`src/rtl/usb_rx_pkg.sv`:
```
// Shared types and constants for the USB receive path (unstuffer, CRC checker).
package usb_rx_pkg;

   typedef enum logic [1:0] {
      StIdle,
      StRecv,
      StDone
   } rx_state_e;

   // Idle line level after SYNC; NRZI decoding restarts from here each packet.
   localparam logic J_LEVEL = 1'b1;

   localparam int unsigned DefStuffLimit = 6;
   localparam int unsigned DefMaxBytes   = 64;

endpackage

```
`src/rtl/nrzi_unstuff_bit.sv`:
```
// NRZI decode plus consecutive-ones tracking; flags data bits and stuff-bit violations.
module nrzi_unstuff_bit
   import usb_rx_pkg::*;
#(
   parameter int unsigned STUFF_LIMIT = DefStuffLimit
) (
   input  logic clock,
   input  logic reset_n,
   input  logic restart,
   input  logic bit_en,
   input  logic in_bit,
   output logic data_strobe,
   output logic data_bit,
   output logic stuff_viol
);

   localparam int unsigned OnesW = $clog2(STUFF_LIMIT + 1);

   logic             prev_level_q, prev_level_d, prev_base;
   logic [OnesW-1:0] ones_q, ones_d, ones_base;
   logic             decoded;

   // restart lets the first bit of a packet decode against J with a fresh ones count.
   always_comb begin
      prev_base    = restart ? J_LEVEL : prev_level_q;
      ones_base    = restart ? '0 : ones_q;
      decoded      = (in_bit == prev_base);
      prev_level_d = prev_level_q;
      ones_d       = ones_q;
      data_strobe  = 1'b0;
      data_bit     = decoded;
      stuff_viol   = 1'b0;
      if (bit_en) begin
         prev_level_d = in_bit;
         if (ones_base == OnesW'(STUFF_LIMIT)) begin
            ones_d     = '0;
            stuff_viol = decoded;
         end else begin
            data_strobe = 1'b1;
            ones_d      = decoded ? ones_base + OnesW'(1) : '0;
         end
      end
   end

   always_ff @(posedge clock or negedge reset_n) begin
      if (!reset_n) begin
         prev_level_q <= J_LEVEL;
         ones_q       <= '0;
      end else begin
         prev_level_q <= prev_level_d;
         ones_q       <= ones_d;
      end
   end

endmodule

```
`src/rtl/usb_rx_unstuff.sv`:
```
// USB receive stage: NRZI decode, bit unstuffing and LSB-first byte assembly with
// per-packet byte count and sticky error flags.
module usb_rx_unstuff
   import usb_rx_pkg::*;
#(
   parameter int unsigned STUFF_LIMIT = DefStuffLimit,
   parameter int unsigned MAX_BYTES   = DefMaxBytes
) (
   input  logic                             clock,
   input  logic                             reset_n,
   input  logic                             in_bit,
   input  logic                             in_valid,
   input  logic                             eop,
   output logic [7:0]                       data_byte,
   output logic                             byte_valid,
   output logic [$clog2(MAX_BYTES+1)-1:0]   byte_count,
   output logic                             pkt_done,
   output logic                             stuff_err,
   output logic                             align_err,
   output logic                             ovf_err
);

   localparam int unsigned CntW = $clog2(MAX_BYTES + 1);

   rx_state_e       state_q, state_d;
   logic [7:0]      shift_q, shift_d;
   logic [7:0]      data_byte_q, data_byte_d;
   logic [2:0]      bit_cnt_q, bit_cnt_d;
   logic [CntW-1:0] byte_count_q, byte_count_d;
   logic            byte_valid_q, byte_valid_d;
   logic            pkt_done_q, pkt_done_d;
   logic            stuff_err_q, stuff_err_d;
   logic            align_err_q, align_err_d;
   logic            ovf_err_q, ovf_err_d;

   logic start, bit_en, data_strobe, data_bit, stuff_viol;

   assign start  = (state_q == StIdle) && in_valid;
   // A bit arriving together with eop is not part of the packet.
   assign bit_en = start || ((state_q == StRecv) && in_valid && !eop);

   nrzi_unstuff_bit #(
      .STUFF_LIMIT(STUFF_LIMIT)
   ) u_bit (
      .clock      (clock),
      .reset_n    (reset_n),
      .restart    (start),
      .bit_en     (bit_en),
      .in_bit     (in_bit),
      .data_strobe(data_strobe),
      .data_bit   (data_bit),
      .stuff_viol (stuff_viol)
   );

   always_comb begin
      state_d      = state_q;
      shift_d      = shift_q;
      data_byte_d  = data_byte_q;
      bit_cnt_d    = bit_cnt_q;
      byte_count_d = byte_count_q;
      byte_valid_d = 1'b0;
      pkt_done_d   = 1'b0;
      stuff_err_d  = stuff_err_q;
      align_err_d  = align_err_q;
      ovf_err_d    = ovf_err_q;

      unique case (state_q)
         StIdle: begin
            if (in_valid) begin
               state_d      = StRecv;
               bit_cnt_d    = '0;
               byte_count_d = '0;
               stuff_err_d  = 1'b0;
               align_err_d  = 1'b0;
               ovf_err_d    = 1'b0;
            end
         end
         StRecv: begin
            if (eop) begin
               state_d    = StDone;
               pkt_done_d = 1'b1;
               bit_cnt_d  = '0;
               if (bit_cnt_q != 3'd0) align_err_d = 1'b1;
            end
         end
         StDone: state_d = StIdle;
         default: state_d = StIdle;
      endcase

      // Bit processing builds on the start-of-packet clears above.
      if (bit_en) begin
         if (stuff_viol) stuff_err_d = 1'b1;
         if (data_strobe) begin
            shift_d = {data_bit, shift_q[7:1]};
            if (bit_cnt_d == 3'd7) begin
               bit_cnt_d = '0;
               if (byte_count_d == CntW'(MAX_BYTES)) begin
                  ovf_err_d = 1'b1;
               end else begin
                  byte_count_d = byte_count_d + CntW'(1);
                  byte_valid_d = 1'b1;
                  data_byte_d  = shift_d;
               end
            end else begin
               bit_cnt_d = bit_cnt_d + 3'd1;
            end
         end
      end
   end

   always_ff @(posedge clock or negedge reset_n) begin
      if (!reset_n) begin
         state_q      <= StIdle;
         shift_q      <= '0;
         data_byte_q  <= '0;
         bit_cnt_q    <= '0;
         byte_count_q <= '0;
         byte_valid_q <= 1'b0;
         pkt_done_q   <= 1'b0;
         stuff_err_q  <= 1'b0;
         align_err_q  <= 1'b0;
         ovf_err_q    <= 1'b0;
      end else begin
         state_q      <= state_d;
         shift_q      <= shift_d;
         data_byte_q  <= data_byte_d;
         bit_cnt_q    <= bit_cnt_d;
         byte_count_q <= byte_count_d;
         byte_valid_q <= byte_valid_d;
         pkt_done_q   <= pkt_done_d;
         stuff_err_q  <= stuff_err_d;
         align_err_q  <= align_err_d;
         ovf_err_q    <= ovf_err_d;
      end
   end

   assign data_byte  = data_byte_q;
   assign byte_valid = byte_valid_q;
   assign byte_count = byte_count_q;
   assign pkt_done   = pkt_done_q;
   assign stuff_err  = stuff_err_q;
   assign align_err  = align_err_q;
   assign ovf_err    = ovf_err_q;

endmodule

```
`config.mk`:
```
export PLATFORM = asap7
export DESIGN_NAME = usb_rx_unstuff
export DESIGN_NICKNAME = d
export VERILOG_FILES = /design/src/rtl/usb_rx_pkg.sv /design/src/rtl/nrzi_unstuff_bit.sv /design/src/rtl/usb_rx_unstuff.sv
export SDC_FILE = /design/constraint.sdc
export NUM_CORES = 1
export LEC_CHECK = 0
export BUFFER_PORTS_ARGS = -buffer_cell BUFx2_ASAP7_75t_R
export CAP_MARGIN = 10
export CELL_PAD_IN_SITES_DETAIL_PLACEMENT = 1
export CELL_PAD_IN_SITES_GLOBAL_PLACEMENT = 1
export CORE_ASPECT_RATIO = 1.1
export CORE_MARGIN = 2
export CORE_UTILIZATION = 47
export CORNER = WC
export CTS_CLUSTER_DIAMETER = 50
export DETAILED_ROUTE_END_ITERATION = 10
export MAX_ROUTING_LAYER = M5
export PLACE_DENSITY = 0.8
export SYNTH_ARGS = -nofsm -noshare
export SYNTH_HDL_FRONTEND = slang
export SYNTH_SLANG_ARGS = --single-unit
```
`constraint.sdc`:
```
# times in ps, capacitances in fF
create_clock -name clock -period 530 [get_ports clock]
set_input_delay 106 -clock clock [delete_from_list [all_inputs] [get_ports clock]]
set_output_delay 106 -clock clock [all_outputs]
set_load 5 [all_outputs]
```
==> results by group, run 1 <==
Outcome
  – Status: complete, no violations

Setup path
  – WS Path Type: reg2reg
  – Max FO, Critical Path: 12
  – Crit Reg-Reg Endpoint: byte_count[0]
  – Worst path arrival time: 553 ps
  – Flop-to-flop setup slack: 56 ps
  – Startpoint types: flop
  – R2R cell count: 6
  – FF-to-FF Start: state_q[1]
  – CP required: 609 ps
  – Crit. End Element: flop

Synth
  – Syn Area/Cell: 0.151 µm²
  – Sequential element share of the synthesized area: 0.490
  – Area of the mapped netlist: 27.8 µm²
  – Largest family of logic cells by synthesized area: simple AND/OR/NAND/NOR gates
  – FF+latch count, synth: 36
  – Simple-gate area share of the yosys netlist: 0.242
  – FFs w/ async S/R, synth: 1.00
  – Top cell type's share of synthesized area: 0.490
  – Synth Flop Type: DFFASRHQNx1
  – Yosys cell types: 35
  – Synthesis warning total: 1
  – Compound-gate portion of the synthesized area: 0.150
  – Adder-cell share of the synthesized area: 0
  – Xor/xnor share of the synthesized area: 0.0356
  – Synth top area cells: DFFASRHQNx1, AOI21x1, AND2x2
  – Cells after Synth: 184
  – Largest area contributor in the synthesized netlist: DFFASRHQNx1

Finish
  – Sequential cell area: 13.6 µm²
  – Fillers: 429
  – Area occupied by multi-input gates: 11.9 µm²
  – Nets: 249
  – Diode count: 0
  – Area Overhead vs Synth: 18.1%
  – Ratio of cells with drive above 1 in the final layout: 0.306

Route
  – Detailed Route Iter0 Violations: 43
  – Antenna-violating nets left: 0
  – Vias/cell: 6.04
  – Drt total wl: 538 µm
  – DR WL/cell: 1.78 µm
  – Pre-antenna DRT Iters: 4
  – # DRC: 0
  – Vias post-DR: 1,829

Clock tree
  – # Post-CTS Setup Buffers: 0
  – H-tree Lvls: 2
  – Clock Latency Late Sink: 80 ps
  – Post-CTS Hold Fix Bufs: 0
  – Clk slew on worst S/H paths: 56 ps
  – Gates resized, CTS repair: 0
  – CTS buffer count: 5
  – Clock Sinks: 36
  – Clk root buf: BUFx2
  – Clock Path Buffers: 2
  – CTS tree: done

STA
  – Slew HR: 0.453
  – Final min period: 474 ps
  – Worst setup margin: 56.2 ps
  – Final TNS setup: 0 ps
  – Clock skew: 9.96 ps
  – Slew @ Worst Pin: 175 ps
  – RSZ-0062 raised after global routing: no
  – Hold Violations, Final: 0
  – Max-slew violation total from the final report: 0
  – Endpoints failing setup: 0
  – Fmax: 2110 MHz
  – Tcrit/Tclk final: 0.894

Power and ir drop
  – P per Cell Area: 5700 mW/mm²
  – Max IR drop VDD: 1210 µV
  – Leak Pwr: 330 nW

Global routing
  – First-pass GRT wire length: 888 µm
  – Largest net degree at the start of global routing: 26
  – Grt total ovfl: 0
  – Vias in the first global route: 1,820
  – All-Layer GR Usage: 0.0651

Die
  – Width of the die: 11.3 µm
  – Core area: 56.7 µm²
  – Die area: 137 µm²
  – I/O pin count: 25
  – FP Rows: 29
  – Initial core utilization: 0.492
  – Die Span Y: 12.1 µm

Place
  – PortBufs: 24
  – Pre-CTS setup slack: 63.9 ps
  – RePlAce Congestion: 0.639
  – Post-DP HPWL: 425 µm

Job
  – Max Cap Viol: 0

Worst hold path
  – Hold Path Class: in2async
==> power breakdown <==
group	switching [mW]	total, mW	internal [mW]
registers	0.0166	0.0877	0.0710
clock network	0.0222	0.0374	0.0152
logic	0.0352	0.0623	0.0269
total	0.0739	0.187	0.113
==> metal layers <==
metal | share of wire | vias up | global-route usage | routed length (µm)
M6 | 0 | 0 | - | 0
M5 | 0.017 | 0 | 0.0103 | 9
M2 | 0.37 | 1033 | 0.101 | 200
M3 | 0.54 | 83 | 0.109 | 289
M7 | 0 | - | - | 0
M1 | - | 696 | - | -
M4 | 0.072 | 17 | 0.0209 | 39
==> stage by stage <==
| stage | cells | instance area [µm²] | utilization | hold WS [ps] | total power [mW] |
|---|---|---|---|---|---|
| after global routing | 303 | 32.9 | 0.580 | 43.8 | 0.194 |
| after floorplan | 219 | 29.4 | - | 63.2 | 0.143 |
| after CTS | 303 | 32.9 | 0.580 | 47.7 | 0.188 |
| final | 303 | 32.9 | 0.580 | 43.9 | 0.187 |
| after global placement | 295 | 32.1 | 0.567 | 82.9 | 0.150 |
| after detailed placement | 295 | 32.1 | 0.567 | 84.3 | 0.152 |
==> placed cells by master, fill, tap and decap left out, types with 6 or more instances in the layout <==
master	Yosys	routed
INVx1	24	24
AO21x1	7	7
DFFASRHQNx1	36	36
NOR2x1	7	7
OR3x1	6	6
TIEHIx1	1	36
AND2x2	16	16
NAND2x1	6	6
AND4x1	7	7
AOI21x1	17	17
OR4x1	6	6
BUFx2	4	31
AND3x1	7	7
==> critical path: stages, from the launching register on <==
cell	delay, ps
DFFASRHQNx1	138
AND3x1	82
AO31x2	74
NOR2x2	46
NAND3x2	75
INVx5	19
OA21x2	37
==> final cells by class <==
type / count / share of cell area
clock buffer: 6 / 0.0173
sequential: 36 / 0.415
clock inverter: 2 / 0.00488
timing repair buffer: 26 / 0.0576
tap: 58 / 0.0514
tie: 36 / 0.0479
inverter: 29 / 0.0430
multi-input combinational: 110 / 0.363
==> flip-flops by register name, summed over array words and instances (netlist names) <==
name and count:
stuff_err 1, u_bit.ones_q 3, align_err 1, bit_cnt_q 3, pkt_done 1, ovf_err 1, byte_valid 1, byte_count 7
data_byte 8, u_bit.prev_level_q 1, state_q 2, shift_q 7
==> synthesized netlist by cell type, types with 6 or more instances <==
master,n
AND2x2,16
AND3x1,7
AND4x1,7
AO21x1,7
AOI21x1,17
DFFASRHQNx1,36
INVx1,24
NAND2x1,6
NOR2x1,7
OR3x1,6
OR4x1,6
==> how the worst max path moves through the flow <==
stage / start / to / cells past startpoint
floorplan: byte_count[0] / byte_count[0] / 7
global placement: in_valid / byte_count[5] / 6
detailed placement: in_valid / byte_count[0] / 7
CTS: state_q[1] / byte_count[0] / 6
global route: state_q[1] / byte_count[0] / 6
finish: state_q[1] / byte_count[0] / 6
==> cell families after synthesis <==
kind of cell / count (synthesis)
other: 1
AO/OA/AOI/OAI: 36
flip-flops: 36
buffers and inverters: 37
AND/OR/NAND/NOR: 68
XOR/XNOR: 6
(Power assumes the default switching activity.)
==> run 2: changes to the inputs <==
CELL_PAD_IN_SITES_DETAIL_PLACEMENT = 0   (was 1)
==> results by group, run 2 (synthesis gave the netlist of run 1 again) <==
Place
  – Post-DP HPWL: 384 µm (-9.8%)
  – PortBufs: 24 (unchanged)
  – Area after DPL: 32.1 µm² (unchanged)
  – Dpl cells: 295 (unchanged)
  – RePlAce Congestion: 0.639 (unchanged)

Die
  – FP Rows: 29 (unchanged)
  – Die area: 137 µm² (unchanged)
  – Initial core utilization: 0.492 (unchanged)
  – I/O pin count: 25 (unchanged)
  – Die Span Y: 12.1 µm (unchanged)
  – Core area: 56.7 µm² (unchanged)
  – Width of the die: 11.3 µm (unchanged)

Setup path
  – WS Path Type: reg2reg
  – CP required: 605 ps (-3 ps)
  – Worst path arrival time: 544 ps (-8 ps)
  – Flop-to-flop setup slack: 61 ps (+5 ps)
  – R2R cell count: 6 (unchanged)
  – Startpoint types: flop
  – Crit Reg-Reg Endpoint: byte_count[0]
  – Crit. End Element: flop
  – Max FO, Critical Path: 12 (unchanged)
  – FF-to-FF Start: state_q[1]

Finish
  – Diode count: 0 (unchanged)
  – Final Cell Area: 32.9 µm² (about the same)
  – Area Overhead vs Synth: 18.0% (about the same)
  – Post-route insts no fill: 303 (unchanged)
  – Most frequent cells in the layout: DFFASRHQNx1, TIEHIx1, BUFx2
  – Nets: 249 (unchanged)
  – Ratio of cells with drive above 1 in the final layout: 0.306 (unchanged)
  – Fillers: 334 (-22%)
  – Max reg flops: 8 (unchanged)

Global routing
  – Vias in the first global route: 1,673 (-8.1%)
  – Grt total ovfl: 0 (unchanged)
  – First-pass GRT wire length: 818 µm (-7.9%)
  – Largest net degree at the start of global routing: 26 (unchanged)
  – All-Layer GR Usage: 0.0603 (-0.00479)

STA
  – Final TNS setup: 0 ps (unchanged)
  – Endpoints failing setup: 0 (unchanged)
  – Final min period: 469 ps (-5.04 ps)
  – Slew HR: 0.438 (-0.0150)
  – RSZ-0062 raised after global routing: no
  – Tcrit/Tclk final: 0.885 (-0.00951)
  – Fmax: 2130 MHz (+1.1%)
  – Slew @ Worst Pin: 180 ps (+4.81 ps)
  – Max-slew violation total from the final report: 0 (unchanged)
  – Clock skew: 8.48 ps (-1.48 ps)
  – Hold Violations, Final: 0 (unchanged)

Route
  – Antenna-violating nets left: 0 (unchanged)
  – Detailed Route Iter0 Violations: 28 (-35%)
  – # DRC: 0 (unchanged)
  – Vias post-DR: 1,811 (-0.98%)
  – Pre-antenna DRT Iters: 2 (-2)
  – DR WL/cell: 1.65 µm (-7.2%)
  – Drt total wl: 499 µm (-7.2%)
  – Vias/cell: 5.98 (-0.98%)

Clock tree
  – H-tree Lvls: 2 (unchanged)
  – Gates resized, CTS repair: 0 (unchanged)
  – CTS tree: done
  – Clk root buf: BUFx2
  – Clock Path Buffers: 2 (unchanged)
  – # Post-CTS Setup Buffers: 0 (unchanged)
  – Clock Latency Late Sink: 78 ps (-2 ps)
  – Clock Sinks: 36 (unchanged)
  – Post-CTS Hold Fix Bufs: 0 (unchanged)
  – Clk slew on worst S/H paths: 52 ps (-5 ps)
  – CTS buffer count: 5 (unchanged)

Power and ir drop
  – Max IR drop VDD: 1190 µV (-1.5%)
  – P per Cell Area: 5650 mW/mm² (-0.77%)
  – Leak Pwr: 329 nW (-0.14%)

Job
  – Max Cap Viol: 0 (unchanged)

Outcome
  – Status: complete, no violations

Worst hold path
  – Hold Path Class: in2async
-- run 2: worst max-delay path by stage --
| stage | startpoint | to | slack, ps | depth (start not counted) |
|---|---|---|---|---|
| after floorplan | byte_count[0] | byte_count[0] | 102 | 7 |
| after global routing | state_q[1] | byte_count[0] | 46 | 6 |
| after CTS | state_q[1] | byte_count[0] | 61 | 6 |
| after detailed placement | byte_count[0] | byte_count[0] | 66 | 6 |
| final | state_q[1] | byte_count[0] | 61 | 6 |
| after global placement | in_valid | byte_count[5] | 71 | 6 |
-- run 2: per-layer routing --
metal | share of wire | track usage | wire length, µm | vias up
M4 | 0.064 | 0.0170 | 32 | 16
M7 | 0 | - | 0 | -
M1 | - | - | - | 695
M3 | 0.51 | 0.0941 | 255 | 79
M2 | 0.40 | 0.102 | 200 | 1021
M6 | 0 | - | 0 | 0
M5 | 0.022 | 0.0115 | 11 | 0
-- run 2: through the flow --
stage | total power, mW | hold slack [ps] | util | setup WS, ps
floorplan | 0.143 | 63.2 | - | 102
global placement | 0.150 | 82.9 | 0.567 | 71.1
detailed placement | 0.151 | 84.6 | 0.567 | 66.3
CTS | 0.187 | 51.6 | 0.580 | 61.5
global route | 0.193 | 49.6 | 0.580 | 45.5
finish | 0.186 | 48.6 | 0.580 | 61.2
-- run 2: area by class of cell --
class,count,area (µm²),share of cell area
clock buffer,7,0.642,0.0195
clock inverter,1,0.0729,0.00222
inverter,29,1.41,0.0430
multi-input combinational,110,11.9,0.363
sequential,36,13.6,0.415
tap,58,1.69,0.0515
tie,36,1.57,0.0479
timing repair buffer,26,1.90,0.0577
-- run 2: critical path, stage by stage (launching register included) --
cell and delay [ps]:
DFFASRHQNx1 134, AND3x1 81, AO31x2 73, NOR2x2 45
NAND3x2 75, INVx5 20, OA21x2 37
-- run 2: report_power, final --
group / internal, mW / total, mW / switching [mW]
sequential: 0.0710 / 0.0876 / 0.0165
combinational: 0.0268 / 0.0618 / 0.0347
clock: 0.0158 / 0.0365 / 0.0207
total: 0.114 / 0.186 / 0.0718
==> run 3: changes to the inputs <==
RECOVER_POWER = 50   (was not set)
==> results by group, run 3 (synthesis gave the netlist of run 1 again) <==
Route
  – Vias post-DR: 1,811 (unchanged)
  – Vias/cell: 5.98 (unchanged)
  – DR WL/cell: 1.65 µm (unchanged)
  – # DRC: 0 (unchanged)
  – Pre-antenna DRT Iters: 2 (unchanged)
  – Drt total wl: 499 µm (unchanged)
  – Detailed Route Iter0 Violations: 28 (unchanged)
  – Antenna-violating nets left: 0 (unchanged)

Global routing
  – Grt total ovfl: 0 (unchanged)
  – All-Layer GR Usage: 0.0603 (unchanged)
  – Vias in the first global route: 1,673 (unchanged)
  – Largest net degree at the start of global routing: 26 (unchanged)
  – First-pass GRT wire length: 818 µm (unchanged)

Place
  – Dpl cells: 295 (unchanged)
  – PortBufs: 24 (unchanged)
  – Post-DP HPWL: 384 µm (unchanged)
  – RePlAce Congestion: 0.639 (unchanged)
  – Pre-CTS setup slack: 66.3 ps (unchanged)
  – Area after DPL: 32.1 µm² (unchanged)

Setup path
  – Crit Reg-Reg Endpoint: byte_count[5]
  – WS Path Type: reg2reg
  – Crit. End Element: flop
  – Worst path arrival time: 526 ps (-19 ps)
  – Startpoint types: flop
  – Crit. Startpoint: state_q[0]
  – Flop-to-flop setup slack: 55 ps (-7 ps)
  – FF-to-FF Start: state_q[0]
  – Max FO, Critical Path: 8 (-4)
  – R2R cell count: 5 (-1)
  – CP required: 580 ps (-25 ps)

Clock tree
  – # Post-CTS Setup Buffers: 0 (unchanged)
  – Clock Path Buffers: 2 (unchanged)
  – Clk slew on worst S/H paths: 52 ps (about the same)
  – CTS buffer count: 5 (unchanged)
  – CTS tree: done
  – H-tree Lvls: 2 (unchanged)
  – Post-CTS Hold Fix Bufs: 0 (unchanged)
  – Clock Latency Late Sink: 78 ps (about the same)
  – Clk root buf: BUFx2
  – Gates resized, CTS repair: 0 (unchanged)
  – Clock Sinks: 36 (unchanged)

Finish
  – Area Overhead vs Synth: 18.0% (about the same)
  – Nets: 249 (unchanged)
  – Diode count: 0 (unchanged)
  – Max reg flops: 8 (unchanged)
  – Final Cell Area: 32.8 µm² (about the same)
  – Ratio of cells with drive above 1 in the final layout: 0.302 (-0.00408)
  – Most frequent cells in the layout: DFFASRHQNx1, TIEHIx1, BUFx2
  – Post-route insts no fill: 303 (unchanged)

Power and ir drop
  – Leak Pwr: 329 nW (-0.11%)
  – Power Internal: 114 µW (about the same)
  – Logic gate share of total power: 0.333 (about the same)
  – Sequential share of power: 0.471 (about the same)
  – P_sw: 71.6 µW (-0.23%)
  – Clock share of power: 0.196 (about the same)
  – Max IR drop VDD: 1190 µV (about the same)
  – P per Cell Area: 5650 mW/mm² (about the same)
  – Switching share of total power: 0.386 (-0.000453)

Die
  – Die area: 137 µm² (unchanged)
  – FP Rows: 29 (unchanged)
  – Initial core utilization: 0.492 (unchanged)
  – Core area: 56.7 µm² (unchanged)
  – Die Span Y: 12.1 µm (unchanged)
  – Width of the die: 11.3 µm (unchanged)
  – I/O pin count: 25 (unchanged)

STA
  – Final min period: 475 ps (+6.61 ps)
  – Clock skew: 8.48 ps (unchanged)
  – Slew HR: 0.438 (unchanged)
  – Endpoints failing setup: 0 (unchanged)
  – RSZ-0062 raised after global routing: no
  – Fmax: 2100 MHz (-1.4%)
  – Worst setup margin: 54.6 ps (-6.61 ps)
  – Max-slew violation total from the final report: 0 (unchanged)
  – Hold Violations, Final: 0 (unchanged)
  – Final TNS setup: 0 ps (unchanged)
  – Slew @ Worst Pin: 180 ps (unchanged)
  – Tcrit/Tclk final: 0.897 (+0.0125)

Job
  – Max Cap Viol: 0 (unchanged)

Outcome
  – Status: complete, no violations

Worst hold path
  – Hold Path Class: in2async
## run 3: cell types whose count changed in the layout (fill, tap and decap cells not counted)
| cell | delta |
|---|---|
| INVx1 | +1 |
| INVx2 | -1 |
## run 3: power groups by stage
| stage | clock network [mW] | logic, mW | registers (mW) |
|---|---|---|---|
| after floorplan | 0 | 0.0571 | 0.0860 |
| after global placement | 0 | 0.0612 | 0.0893 |
| after detailed placement | 0 | 0.0617 | 0.0893 |
| after CTS | 0.0373 | 0.0620 | 0.0876 |
| after global routing | 0.0394 | 0.0646 | 0.0887 |
| final | 0.0365 | 0.0617 | 0.0874 |
## run 3: worst max path at each step
stage	endpoint	slack (ps)	depth (start not counted)
after floorplan	byte_count[0]	102	7
after global placement	byte_count[5]	71	6
after detailed placement	byte_count[0]	66	6
after CTS	byte_count[0]	61	6
after global routing	byte_count[0]	40	6
final	byte_count[5]	55	5
## run 3: metrics by stage
step           power, mW  hold WS (ps)   util
2_1_floorplan      0.143          63.2      -
3_3_place_gp       0.150          82.9  0.567
3_5_place_dp       0.151          84.6  0.567
4_1_cts            0.187          51.6  0.580
5_1_grt            0.193          49.6  0.580
6_report           0.186          48.6  0.580
## run 3: cell type report
cell class	count	area, µm²
Timing Repair Buffer	26	1.90
Clock buffer	7	0.642
Clock inverter	1	0.0729
Multi-Input combinational cell	110	11.9
Tap cell	58	1.69
Tie cell	36	1.57
Fill cell	334	23.8
Inverter	29	1.40
Sequential cell	36	13.6
## run 3: worst max-delay path, stage by stage, from the launching register on
cell	delay, ps
DFFASRHQNx1	115
INVx1	59
AO21x1	77
OR4x1	92
OR5x1	84
XNOR2x1	21
## run 3: metal layers
metal	wire, µm	up-vias	GRT usage
M7	0	-	-
M6	0	0	-
M4	32	16	0.0170
M3	255	79	0.0941
M5	11	0	0.0115
M2	200	1021	0.102
M1	-	695	-
